## src/rtl/fall_edge_gen_pkg.sv

```systemverilog
// Shared types and default widths for the falling-edge waveform generator.
package fall_edge_gen_pkg;

  localparam int unsigned DEF_CW = 8;
  localparam int unsigned DEF_BW = 4;

  typedef enum logic [1:0] {
    IDLE = 2'd0,
    HIGH = 2'd1,
    LOW  = 2'd2
  } state_t;

endpackage

```

## src/rtl/fall_edge_gen_cnt.sv

```systemverilog
// Loadable down-counter that holds at zero; times the HIGH and LOW phases.
module fall_edge_gen_cnt
  import fall_edge_gen_pkg::*;
#(
  parameter int unsigned CW = DEF_CW
) (
  input  logic          clk,
  input  logic          rst,
  input  logic          load,
  input  logic [CW-1:0] value,
  output logic          zero
);

  logic [CW-1:0] cnt;

  // NOTE: sequential state uses non-blocking assignments so every flop samples pre-edge values.
  always_ff @(posedge clk or negedge rst) begin
    if (!rst) begin
      cnt <= '0;
    end else if (load) begin
      cnt <= value;
    end else if (cnt != '0) begin
      cnt <= cnt - 1'b1;
    end
  end

  assign zero = (cnt == '0);

endmodule

```

## src/rtl/fall_edge_gen.sv

```systemverilog
// IDLE/HIGH/LOW waveform generator producing one clean falling edge per pulse.
// Optional macro FEG_BURST_EN adds burst_cnt and repeats HIGH/LOW that many times.
module fall_edge_gen
  import fall_edge_gen_pkg::*;
#(
  parameter int unsigned CW = DEF_CW,
  parameter int unsigned BW = DEF_BW
) (
  input  logic          clk,
  input  logic          rst,
  input  logic          start,
  input  logic          abort,
  input  logic [CW-1:0] high_len,
  input  logic [CW-1:0] low_len,
`ifdef FEG_BURST_EN
  input  logic [BW-1:0] burst_cnt,
`endif
  output logic          D,
  output logic          busy,
  output logic          edge_strobe,
  output logic          done
);

  if (CW < 1 || BW < 1) begin : g_param_check
    $error("fall_edge_gen: CW and BW must be at least 1");
  end

  state_t        state;
  logic [CW-1:0] low_q;
  logic          cnt_load;
  logic [CW-1:0] cnt_value;
  logic          cnt_zero;
`ifdef FEG_BURST_EN
  logic [CW-1:0] high_q;
  logic [BW-1:0] bursts_q;
`endif

  // The counter is loaded with len-1 so a phase lasts len cycles; 0 behaves as 1.
  function automatic logic [CW-1:0] phase_load(input logic [CW-1:0] len);
    return (len == '0) ? '0 : len - 1'b1;
  endfunction

  // NOTE: every always_comb output gets a default first so no latch is inferred.
  always_comb begin
    cnt_load  = 1'b0;
    cnt_value = '0;
    case (state)
      IDLE: if (start && !abort) begin
        cnt_load  = 1'b1;
        cnt_value = phase_load(high_len);
      end
      HIGH: if (!abort && cnt_zero) begin
        cnt_load  = 1'b1;
        cnt_value = phase_load(low_q);
      end
`ifdef FEG_BURST_EN
      LOW: if (!abort && cnt_zero && bursts_q > BW'(1)) begin
        cnt_load  = 1'b1;
        cnt_value = phase_load(high_q);
      end
`endif
      default: ;
    endcase
  end

  fall_edge_gen_cnt #(.CW(CW)) u_cnt (
    .clk   (clk),
    .rst   (rst),
    .load  (cnt_load),
    .value (cnt_value),
    .zero  (cnt_zero)
  );

  // NOTE: the async reset clears only real control/data registers; there is no memory here to reset.
  always_ff @(posedge clk or negedge rst) begin
    if (!rst) begin
      state       <= IDLE;
      D           <= 1'b0;
      busy        <= 1'b0;
      edge_strobe <= 1'b0;
      done        <= 1'b0;
      low_q       <= '0;
`ifdef FEG_BURST_EN
      high_q      <= '0;
      bursts_q    <= '0;
`endif
    end else begin
      edge_strobe <= 1'b0;
      done        <= 1'b0;
      case (state)
        IDLE: begin
          // abort beats a simultaneous start
          if (start && !abort) begin
            state <= HIGH;
            D     <= 1'b1;
            busy  <= 1'b1;
            low_q <= low_len;
`ifdef FEG_BURST_EN
            high_q   <= high_len;
            bursts_q <= (burst_cnt == '0) ? BW'(1) : burst_cnt;
`endif
          end
        end
        HIGH: begin
          if (abort) begin
            state       <= IDLE;
            D           <= 1'b0;
            busy        <= 1'b0;
            edge_strobe <= D;
          end else if (cnt_zero) begin
            state       <= LOW;
            D           <= 1'b0;
            edge_strobe <= 1'b1;
          end
        end
        LOW: begin
          if (abort) begin
            state       <= IDLE;
            D           <= 1'b0;
            busy        <= 1'b0;
            edge_strobe <= D;
          end else if (cnt_zero) begin
`ifdef FEG_BURST_EN
            if (bursts_q > BW'(1)) begin
              state    <= HIGH;
              D        <= 1'b1;
              bursts_q <= bursts_q - 1'b1;
            end else begin
              state <= IDLE;
              busy  <= 1'b0;
              done  <= 1'b1;
            end
`else
            state <= IDLE;
            busy  <= 1'b0;
            done  <= 1'b1;
`endif
          end
        end
        default: begin
          state <= IDLE;
          D     <= 1'b0;
          busy  <= 1'b0;
        end
      endcase
    end
  end

endmodule
```

## config.mk

```make
export PLATFORM = asap7
export DESIGN_NAME = fall_edge_gen
export DESIGN_NICKNAME = d
export VERILOG_FILES = /design/src/rtl/fall_edge_gen_pkg.sv /design/src/rtl/fall_edge_gen_cnt.sv /design/src/rtl/fall_edge_gen.sv
export SDC_FILE = /design/constraint.sdc
export NUM_CORES = 1
export LEC_CHECK = 0
export BUFFER_PORTS_ARGS = -buffer_cell BUFx2_ASAP7_75t_R
export CORE_ASPECT_RATIO = 0.7
export CORE_MARGIN = 1
export CORE_UTILIZATION = 44
export CORNER = WC
export CTS_BUF_LIST = BUFx4_ASAP7_75t_R
export DETAILED_ROUTE_END_ITERATION = 8
export MAX_ROUTING_LAYER = M5
export PLACE_DENSITY = 0.66
export SETUP_SLACK_MARGIN = 5.0
export SYNTH_ARGS = -nofsm -noshare
export SYNTH_HDL_FRONTEND = slang
export SYNTH_HIERARCHICAL = 1
export SYNTH_MINIMUM_KEEP_SIZE = 0
export SYNTH_SLANG_ARGS = --single-unit
```

## constraint.sdc

```tcl
# times in ps, capacitances in fF
create_clock -name clk -period 700 [get_ports clk]
set_clock_uncertainty 15 [all_clocks]
set_input_delay 105 -clock clk [delete_from_list [all_inputs] [get_ports clk]]
set_output_delay 105 -clock clk [all_outputs]
set_load 2 [all_outputs]
```

==> impl_metrics.py, run 1 <==
metrics = {
    "route": {
        "wl_m2_um": 152,
        "via_count": 1498,
        "ant_nets": 0,
        "viasPerCell": 6.57,
        "drt_iter0_drc": 25,
        "drc": 0,
        "m4_length_um": 28,
        "dr_wl_m3_um": 173,
        "wire_per_inst_um": 1.61,
        "drt_wl_total_um": 368,
        "routed.top_layer": "M5",
        "drt_first_pass_iters": 2,
    },
    "global_routing": {
        "grt_pass1_vias": 1345,
        "grt_pass1_wl_um": 599,
        "gr-total-overflow": 0,
        "grt_max_degree": 23,
        "track_usage_pct": 7.49,
    },
    "synth": {
        "syn_area_um2": 21.6,
        "synth_area_leader_cell": "DFFASRHQNx1",
        "synth.yosys.seq_area_share_pct": 38.7,
        "syn_area_per_cell_um2": 0.141,
        "synth_commonest_cells": "22 x DFFASRHQNx1, 15 x INVx1, 12 x AO21x1",
        "synth_most_common_cell": "DFFASRHQNx1",
        "ys_seq_elements": 22,
        "synth-warning-count": 33,
        "synth_ff_type": "DFFASRHQNx1",
        "synthCells": 153,
        "synth.area.top_cells": "DFFASRHQNx1 39%, XNOR2x2 7.4%, AO32x1 5.4%",
        "synth_top_area_share_pct": 38.7,
        "ys_types": 34,
        "ys_async_sr_fraction_pct": 100,
    },
    "sta": {
        "fin_crit_sh_pct": 90.0,
        "hold_slack_ps": 31.6,
        "hold_viol": 0,
        "finalCriticalPeriod_ps": 630,
        "setup_tns_ps": 0,
        "rsz0062_at_grt": "no",
        "worst_pin_slew_ps": 148,
        "setup_viol": 0,
        "slew_headroom_pct": 53.7,
        "maxSlewViolCount": 0,
        "fmax_ghz": 1.59,
    },
    "worst_setup_path": {
        "critical_path_arrival_ps": 687,
        "critical_path.max_fanout": 16,
        "worstReg2RegStart": "u_cnt/cnt[0]",
        "r2r_end": "u_cnt/cnt[3]",
        "crit_top_cell": "INVx1",
        "end_kind": "flip-flop",
        "worstSetupStartpointType": "flip-flop",
        "reg2reg_depth": 8,
        "cpPeakStageDelay_ps": 121,
        "rrSetupSlack_ps": 70,
        "crit_path_cell_trace": "AND4x1, NAND2x2, INVx1, AND3x1, OR2x2, INVx1, AND5x1, AO222x2",
        "critPathKind": "reg2reg",
        "cpMaxStageDelayCell": "DFFASRHQNx1",
        "cp_data_required_time_ps": 757,
    },
    "final_layout": {
        "antenna_cells": 0,
        "fin_cells": 228,
        "nFillCells": 266,
        "area.sequential_um2": 8.34,
        "drive_above_1_share_pct": 32.8,
        "area_growth_pct": 13.7,
        "multi_input_area_um2": 11.3,
        "nets": 208,
    },
    "clock_tree": {
        "cts_tree": "built",
        "clockBufferDepth": 2,
        "insertion_delay_ps": 75,
        "cts_root_buffer": "BUFx4",
        "post_cts_resized": 0,
        "h-tree-depth": 1,
        "cts_setup_buffers": 0,
        "clock-sinks": 22,
        "path_clk_slew_ps": 36,
        "hold_buffers": 0,
        "cts_buffers": 3,
    },
    "power": {
        "irDropWorstVdd_mv": 1.49,
        "p_leak_nw": 214,
        "power_density_nw_per_um2": 5070,
    },
    "die": {
        "die_h_um": 7.86,
        "start_util_pct": 45.7,
        "die_area_um2": 81.5,
        "coreArea_um2": 47.2,
        "io_pins": 24,
        "die_x_um": 10.4,
        "rows": 21,
    },
    "placed_design": {
        "dp_cells": 225,
        "gp_congestion": 0.653,
        "io_buffers": 23,
        "dp_hpwl_um": 287,
    },
    "worst_hold_path": {
        "hp-class": "in2async",
    },
    "outcome": {
        "status": "complete, no violations",
    },
    "job": {
        "cap_violations": 0,
    },
}
## how the worst max path moves through the flow
| stage | slack [ps] | startpoint | to |
|---|---|---|---|
| floorplan | 160 | u_cnt/cnt[0] | u_cnt/cnt[3] |
| global placement | 92 | u_cnt/cnt[0] | u_cnt/cnt[3] |
| detailed placement | 74 | u_cnt/cnt[0] | u_cnt/cnt[3] |
| CTS | 75 | u_cnt/cnt[0] | u_cnt/cnt[3] |
| global route | 53 | u_cnt/cnt[0] | u_cnt/cnt[3] |
| finish | 70 | u_cnt/cnt[0] | u_cnt/cnt[3] |
## critical path: cells and delay by family, from the launching register on
kind            cells  cell delay [ps]
compound gates      1               62
buf+inv             2               80
flops               1              121
simple gates        5              346
## cell families (layout without fill, tap and decap cells)
group                  count (synthesis)  in the layout  synth area share, %
other                                  2             22                0.406
AND/OR/NAND/NOR                       44             44                 20.0
buffers and inverters                 29             42                 8.65
flip-flops                            22             22                 38.7
XOR/XNOR                              11             11                 8.18
AO/OA/AOI/OAI                         45             45                 24.1
## layout by cell type, fill, tap and decap left out, types with 2 or more instances in the layout
cell	count
BUFx2	24
DFFASRHQNx1	22
TIEHIx1	22
INVx1	15
AO21x1	12
XNOR2x2	10
AO32x1	10
NOR2x1	9
AND2x2	7
AND3x1	6
OA21x2	6
NAND2x1	5
AND4x1	4
AOI21x1	4
OR2x2	3
BUFx4	3
AO22x1	3
NAND3x1	2
OR4x1	2
OR3x1	2
OAI21x1	2
AOI211x1	2
## metal layers
metal,GRT usage (%),vias to the layer above
M5,1.31,0
M1,-,582
M6,-,0
M7,-,-
M3,11.6,96
M4,2.01,16
M2,13.0,804
## where the power goes
part | switching, mW | internal [mW]
Sequential | 0.0115 | 0.0384
Clock | 0.00835 | 0.00609
Combinational | 0.0254 | 0.0345
## state kept, by name, summed over array words and instances, names as in the netlist
| register | cells |
|---|---|
| D | 1 |
| busy | 1 |
| done | 1 |
| edge_strobe | 1 |
| low_q | 8 |
| state | 2 |
| u_cnt/cnt | 8 |
## area by class of cell
type	instances	share of cell area (%)
Inverter	15	2.68
Tie cell	22	3.93
Tap cell	42	5.00
Multi-Input combinational cell	100	46.0
Clock buffer	3	1.25
Sequential cell	22	34.0
Timing Repair Buffer	24	7.14
## metrics by stage
| step | power [mW] | area (µm²) | setup WS [ps] | utilization (%) |
|---|---|---|---|---|
| after floorplan | 0.106 | 22.4 | 160 | - |
| after global placement | 0.109 | 24.2 | 91.7 | 51.3 |
| after detailed placement | 0.111 | 24.2 | 73.8 | 51.3 |
| after CTS | 0.125 | 24.5 | 74.6 | 52.0 |
| after global routing | 0.129 | 24.5 | 52.6 | 52.0 |
| final | 0.124 | 24.5 | 69.9 | 52.0 |
(Power assumes the default switching activity.)
==> run 2, diff against run 1 <==
--- a/config.mk
+++ b/config.mk
@@ -5,6 +5,7 @@
 export SDC_FILE = /design/constraint.sdc
 export NUM_CORES = 1
 export LEC_CHECK = 0
+export ABC_AREA = 1
 export BUFFER_PORTS_ARGS = -buffer_cell BUFx2_ASAP7_75t_R
 export CORE_ASPECT_RATIO = 0.7
 export CORE_MARGIN = 1
@@ -13,7 +14,7 @@
 export CTS_BUF_LIST = BUFx4_ASAP7_75t_R
 export DETAILED_ROUTE_END_ITERATION = 8
 export MAX_ROUTING_LAYER = M5
-export PLACE_DENSITY = 0.66
+export PLACE_DENSITY = 0.65
 export SETUP_SLACK_MARGIN = 5.0
 export SYNTH_ARGS = -nofsm -noshare
 export SYNTH_HDL_FRONTEND = slang
==> impl_metrics.py, run 2 <==
metrics = {
    "die": {
        "coreArea_um2": 52.6,
        "die_area_um2": 89.5,
        "rows": 22,
        "die_h_um": 8.22,
        "start_util_pct": 46.3,
        "die_x_um": 10.9,
        "io_pins": 24,
    },
    "synth": {
        "synth-warning-count": 33,
        "syn_area_um2": 24.3,
        "ys_types": 26,
        "synth_area_leader_cell": "DFFASRHQNx1",
        "synth_most_common_cell": "NAND2x1",
        "ys_seq_elements": 22,
        "synth_ff_type": "DFFASRHQNx1",
        "synth_top_area_share_pct": 34.3,
        "synth.area.top_cells": "DFFASRHQNx1 34%, OAI21x1 12%, NAND2x1 9.7%",
        "ys_async_sr_fraction_pct": 100,
        "synth.yosys.seq_area_share_pct": 34.3,
        "syn_area_per_cell_um2": 0.130,
        "synthCells": 187,
        "synth_commonest_cells": "27 x NAND2x1, 24 x NOR2x1, 24 x OAI21x1",
    },
    "sta": {
        "fmax_ghz": 1.61,
        "hold_viol": 0,
        "worst_pin_slew_ps": 152,
        "rsz0062_at_grt": "no",
        "maxSlewViolCount": 0,
        "finalCriticalPeriod_ps": 621,
        "slew_headroom_pct": 52.5,
        "setup_viol": 0,
        "fin_crit_sh_pct": 88.8,
        "setup_tns_ps": 0,
        "hold_slack_ps": 28.6,
    },
    "global_routing": {
        "grt_pass1_vias": 1470,
        "gr-total-overflow": 0,
        "grt_max_degree": 23,
        "track_usage_pct": 7.62,
        "grt_pass1_wl_um": 678,
    },
    "final_layout": {
        "nets": 251,
        "stdcell_area_um2": 28.1,
        "layout_commonest_cell": "NAND2x1",
        "final_cell_mix": "27 x NAND2x1, 24 x NOR2x1, 24 x OAI21x1",
        "area_growth_pct": 15.5,
        "antenna_cells": 0,
        "drive_above_1_share_pct": 27.4,
        "top_regs": "low_q (8), u_cnt/cnt (8), state (2)",
    },
    "route": {
        "wire_per_inst_um": 1.45,
        "drt_first_pass_iters": 3,
        "ant_nets": 0,
        "viasPerCell": 5.72,
        "drt_wl_total_um": 396,
        "drc": 0,
        "via_count": 1566,
        "drt_iter0_drc": 24,
    },
    "worst_setup_path": {
        "end_kind": "flip-flop",
        "rrSetupSlack_ps": 79,
        "critical_path.max_fanout": 9,
        "cp_data_required_time_ps": 736,
        "critical_path_arrival_ps": 658,
        "worstSetupStartpointType": "flip-flop",
        "critPathKind": "reg2reg",
    },
    "worst_hold_path": {
        "hp-class": "in2async",
    },
    "clock_tree": {
        "hold_buffers": 0,
        "cts_tree": "built",
        "clockBufferDepth": 2,
        "cts_buffers": 3,
        "path_clk_slew_ps": 40,
        "insertion_delay_ps": 77,
        "clock-sinks": 22,
        "h-tree-depth": 1,
        "post_cts_resized": 0,
        "cts_setup_buffers": 0,
        "cts_root_buffer": "BUFx4",
    },
    "placed_design": {
        "gp_congestion": 0.592,
        "place_area_um2": 27.7,
        "dp_hpwl_um": 327,
        "io_buffers": 23,
    },
    "job": {
        "cap_violations": 0,
    },
    "power": {
        "p_leak_nw": 261,
        "irDropWorstVdd_mv": 1.65,
        "power_density_nw_per_um2": 4720,
    },
    "outcome": {
        "status": "complete, no violations",
    },
}
==> run 2: report_power, final <==
part / total (mW) / switching (mW) / internal (mW)
combinational: 0.0663 / 0.0365 / 0.0295
clock: 0.0159 / 0.00936 / 0.00656
sequential: 0.0504 / 0.0120 / 0.0384
total: 0.133 / 0.0579 / 0.0745
==> run 2: worst paths after layout <==
check | start | end | cells past startpoint
max | u_cnt/cnt[0] | u_cnt/cnt[5] | 12
min | rst | u_cnt/cnt[3] | 1
max reg2reg | u_cnt/cnt[0] | u_cnt/cnt[5] | 12
min reg2reg | busy | busy | 1
max in group asynchronous | rst | u_cnt/cnt[7] | 1
min in group clk | low_len[3] | low_q[3] | 2
==> run 2: cells by family (layout without fill, tap and decap cells) <==
kind of cell	after synthesis	after routing	synth area share (%)
and+or+nand+nor	83	83	32.9
AOI/OAI and AO/OA	48	48	22.3
other	2	22	0.359
buffers and inverters	26	49	6.17
DFF	22	22	34.3
xor gates and xnor gates	6	6	3.95
==> run 2: metal layers <==
layer  vias to the layer above  track usage, %  wire (µm)  share of wire (%)
M7                           -               -          0                  0
M6                           0               -          0                  0
M5                           0            1.29         11                2.8
M4                          12            1.63         18                4.5
M3                          46            10.0        172                 43
M2                         851            15.8        194                 49
M1                         657               -          -                  -
==> run 2: metrics by stage <==
step           power (mW)  std cells  setup slack, ps  util, %
5_1_grt             0.138        274             52.1     53.4
6_report            0.133        274             78.6     53.4
3_3_place_gp        0.117        270             98.7     52.7
4_1_cts             0.133        274             82.3     53.4
3_5_place_dp        0.118        270             83.0     52.7
2_1_floorplan       0.110        207              134        -
==> run 2: critical path: stages, from the launching register on <==
cell and delay, ps:
DFFASRHQNx1 123, NAND2x2 53, NOR2x2 37, NAND2x2 37, NOR2x2 30, INVx1 38, NOR2x2 32, NAND2x1 33
NAND2x1 51, INVx2 61, OR2x2 49, OAI21x1 17, NOR2x1 16
==> run 2: area by class of cell <==
| cell class | count | area [µm²] |
|---|---|---|
| clock inverters | 1 | 0.0729 |
| tie cells | 22 | 0.962 |
| flip-flops and latches | 22 | 8.34 |
| multi-input cells | 137 | 14.4 |
| fillers | 320 | 24.5 |
| clock buffers | 3 | 0.306 |
| repair buffers | 23 | 1.68 |
| inverters | 22 | 1.06 |
| well taps | 44 | 1.28 |
==> run 3, diff against run 2 <==
--- a/config.mk
+++ b/config.mk
@@ -9,12 +9,12 @@
 export BUFFER_PORTS_ARGS = -buffer_cell BUFx2_ASAP7_75t_R
 export CORE_ASPECT_RATIO = 0.7
 export CORE_MARGIN = 1
-export CORE_UTILIZATION = 44
+export CORE_UTILIZATION = 60
 export CORNER = WC
 export CTS_BUF_LIST = BUFx4_ASAP7_75t_R
 export DETAILED_ROUTE_END_ITERATION = 8
 export MAX_ROUTING_LAYER = M5
-export PLACE_DENSITY = 0.65
+export PLACE_DENSITY = 0.87
 export SETUP_SLACK_MARGIN = 5.0
 export SYNTH_ARGS = -nofsm -noshare
 export SYNTH_HDL_FRONTEND = slang
==> impl_metrics.py, run 3 (synthesis results as in run 2) <==
metrics = {
    "worst_setup_path": {
        "worstSetupStartpointType": "flip-flop",
        "cp_num_buf_inv": 2,
        "crit_path_cell_trace": "NAND2x2, NOR2x2, NAND2x2, NOR2x2, INVx1, NOR2x2, NAND2x1, NAND2x1, INVx2, OR2x2, OAI21x1, NOR2x1",
        "path_delay_family": "simple AND/OR/NAND/NOR gates",
        "end_kind": "flip-flop",
        "cpMaxStageDelayCell": "DFFASRHQNx1",
        "critical_path_arrival_ps": 653,
        "cp_data_required_time_ps": 736,
        "crit_top_cell": "NOR2x2",
        "cpPeakStageDelay_ps": 121,
        "critPathKind": "reg2reg",
        "critical_path.max_fanout": 9,
    },
    "global_routing": {
        "grt_pass1_vias": 1581,
        "track_usage_pct": 9.90,
        "grt_max_degree": 23,
        "gr-total-overflow": 0,
        "grt_pass1_wl_um": 669,
    },
    "final_layout": {
        "top_regs": "low_q (8), u_cnt/cnt (8), state (2)",
        "layout_commonest_cell": "NAND2x1",
        "final_cell_mix": "27 x NAND2x1, 24 x NOR2x1, 24 x OAI21x1",
        "fin_util_pct": 71.8,
        "drive_above_1_share_pct": 27.1,
        "nets": 251,
        "nFillCells": 221,
        "antenna_cells": 0,
        "fin_cells": 267,
        "stdcell_area_um2": 27.9,
        "area_growth_pct": 14.5,
    },
    "outcome": {
        "status": "complete, no violations",
    },
    "route": {
        "via_count": 1642,
        "drt_first_pass_iters": 2,
        "viasPerCell": 6.15,
        "drc": 0,
        "wire_per_inst_um": 1.41,
        "ant_nets": 0,
        "drt_wl_total_um": 377,
        "drt_iter0_drc": 11,
        "dr_wl_m3_um": 185,
        "wl_m2_um": 141,
        "m4_length_um": 37,
    },
    "clock_tree": {
        "h-tree-depth": 1,
        "cts_root_buffer": "BUFx4",
        "post_cts_resized": 0,
        "cts_setup_buffers": 0,
        "cts_buffers": 3,
        "hold_buffers": 0,
        "clock-sinks": 22,
        "clockBufferDepth": 2,
        "path_clk_slew_ps": 34,
        "cts_tree": "built",
        "insertion_delay_ps": 75,
    },
    "sta": {
        "maxSlewViolCount": 0,
        "rsz0062_at_grt": "no",
        "fmax_ghz": 1.62,
        "setup_tns_ps": 0,
        "hold_viol": 0,
        "slew_headroom_pct": 52.5,
        "setup_slack_ps": 83.4,
        "finalCriticalPeriod_ps": 617,
        "worst_pin_slew_ps": 152,
        "fin_crit_sh_pct": 88.1,
        "hold_slack_ps": 28.6,
        "setup_viol": 0,
    },
    "power": {
        "p_sw_mw": 0.0570,
        "switching_share_pct": 43.4,
        "clkPwrFrac_pct": 10.9,
        "p_leak_nw": 260,
        "irDropWorstVdd_mv": 1.23,
        "power_mw": 0.131,
        "power_density_nw_per_um2": 4720,
        "pwr-share-seq_pct": 38.4,
        "power_frac_comb_pct": 50.7,
        "p_int_mw": 0.0741,
    },
    "placed_design": {
        "io_buffers": 23,
        "gp_congestion": 0.615,
        "dp_hpwl_um": 326,
        "dp_cells": 264,
        "place_area_um2": 27.6,
        "place_ws_ps": 84.6,
    },
    "die": {
        "die_h_um": 7.33,
        "coreArea_um2": 38.8,
        "die_x_um": 9.61,
        "io_pins": 24,
        "die_area_um2": 70.4,
        "rows": 19,
        "start_util_pct": 62.7,
    },
    "worst_hold_path": {
        "hp-class": "in2async",
    },
    "job": {
        "cap_violations": 0,
    },
}
run 3: worst register-to-register path: cells and delay by family (launching register included):
kind                   cells  stage delay, ps
buffers and inverters      2             100
AOI/OAI and AO/OA          1              17
DFF                        1             121
and+or+nand+nor            9             341
run 3: path summary, 6_finish.rpt:
check / cells past startpoint / start / slack (ps) / to
max reg2reg: 12 / u_cnt/cnt[0] / 83 / u_cnt/cnt[5]
min: 1 / rst / 29 / low_q[0]
min in group clk: 2 / low_len[3] / 41 / low_q[3]
max: 12 / u_cnt/cnt[0] / 83 / u_cnt/cnt[5]
min reg2reg: 1 / busy / 69 / busy
max in group asynchronous: 1 / rst / 599 / state[0]
run 3: final cells by class:
class / count / area [µm²] / area share, %
well taps: 38 / 1.11 / 3.98
inverters: 22 / 1.06 / 3.82
multi-input cells: 137 / 14.4 / 51.7
repair buffers: 23 / 1.68 / 6.02
clock buffers: 3 / 0.306 / 1.10
flip-flops and latches: 22 / 8.34 / 29.9
tie cells: 22 / 0.962 / 3.45
run 3: power by group through the flow:
stage | combinational [mW] | clock (mW) | sequential, mW
2_1_floorplan | 0.0608 | 0 | 0.0488
3_3_place_gp | 0.0659 | 0 | 0.0509
3_5_place_dp | 0.0667 | 0 | 0.0511
4_1_cts | 0.0669 | 0.0144 | 0.0505
5_1_grt | 0.0701 | 0.0150 | 0.0513
6_report | 0.0666 | 0.0144 | 0.0504
run 3: layer usage:
layer	GRT usage [%]	part of all wire (%)	vias to the layer above
M1	-	-	656
M4	2.86	9.8	14
M7	-	0	-
M5	1.49	3.2	0
M2	17.4	37	888
M6	-	0	0
M3	15.2	49	84
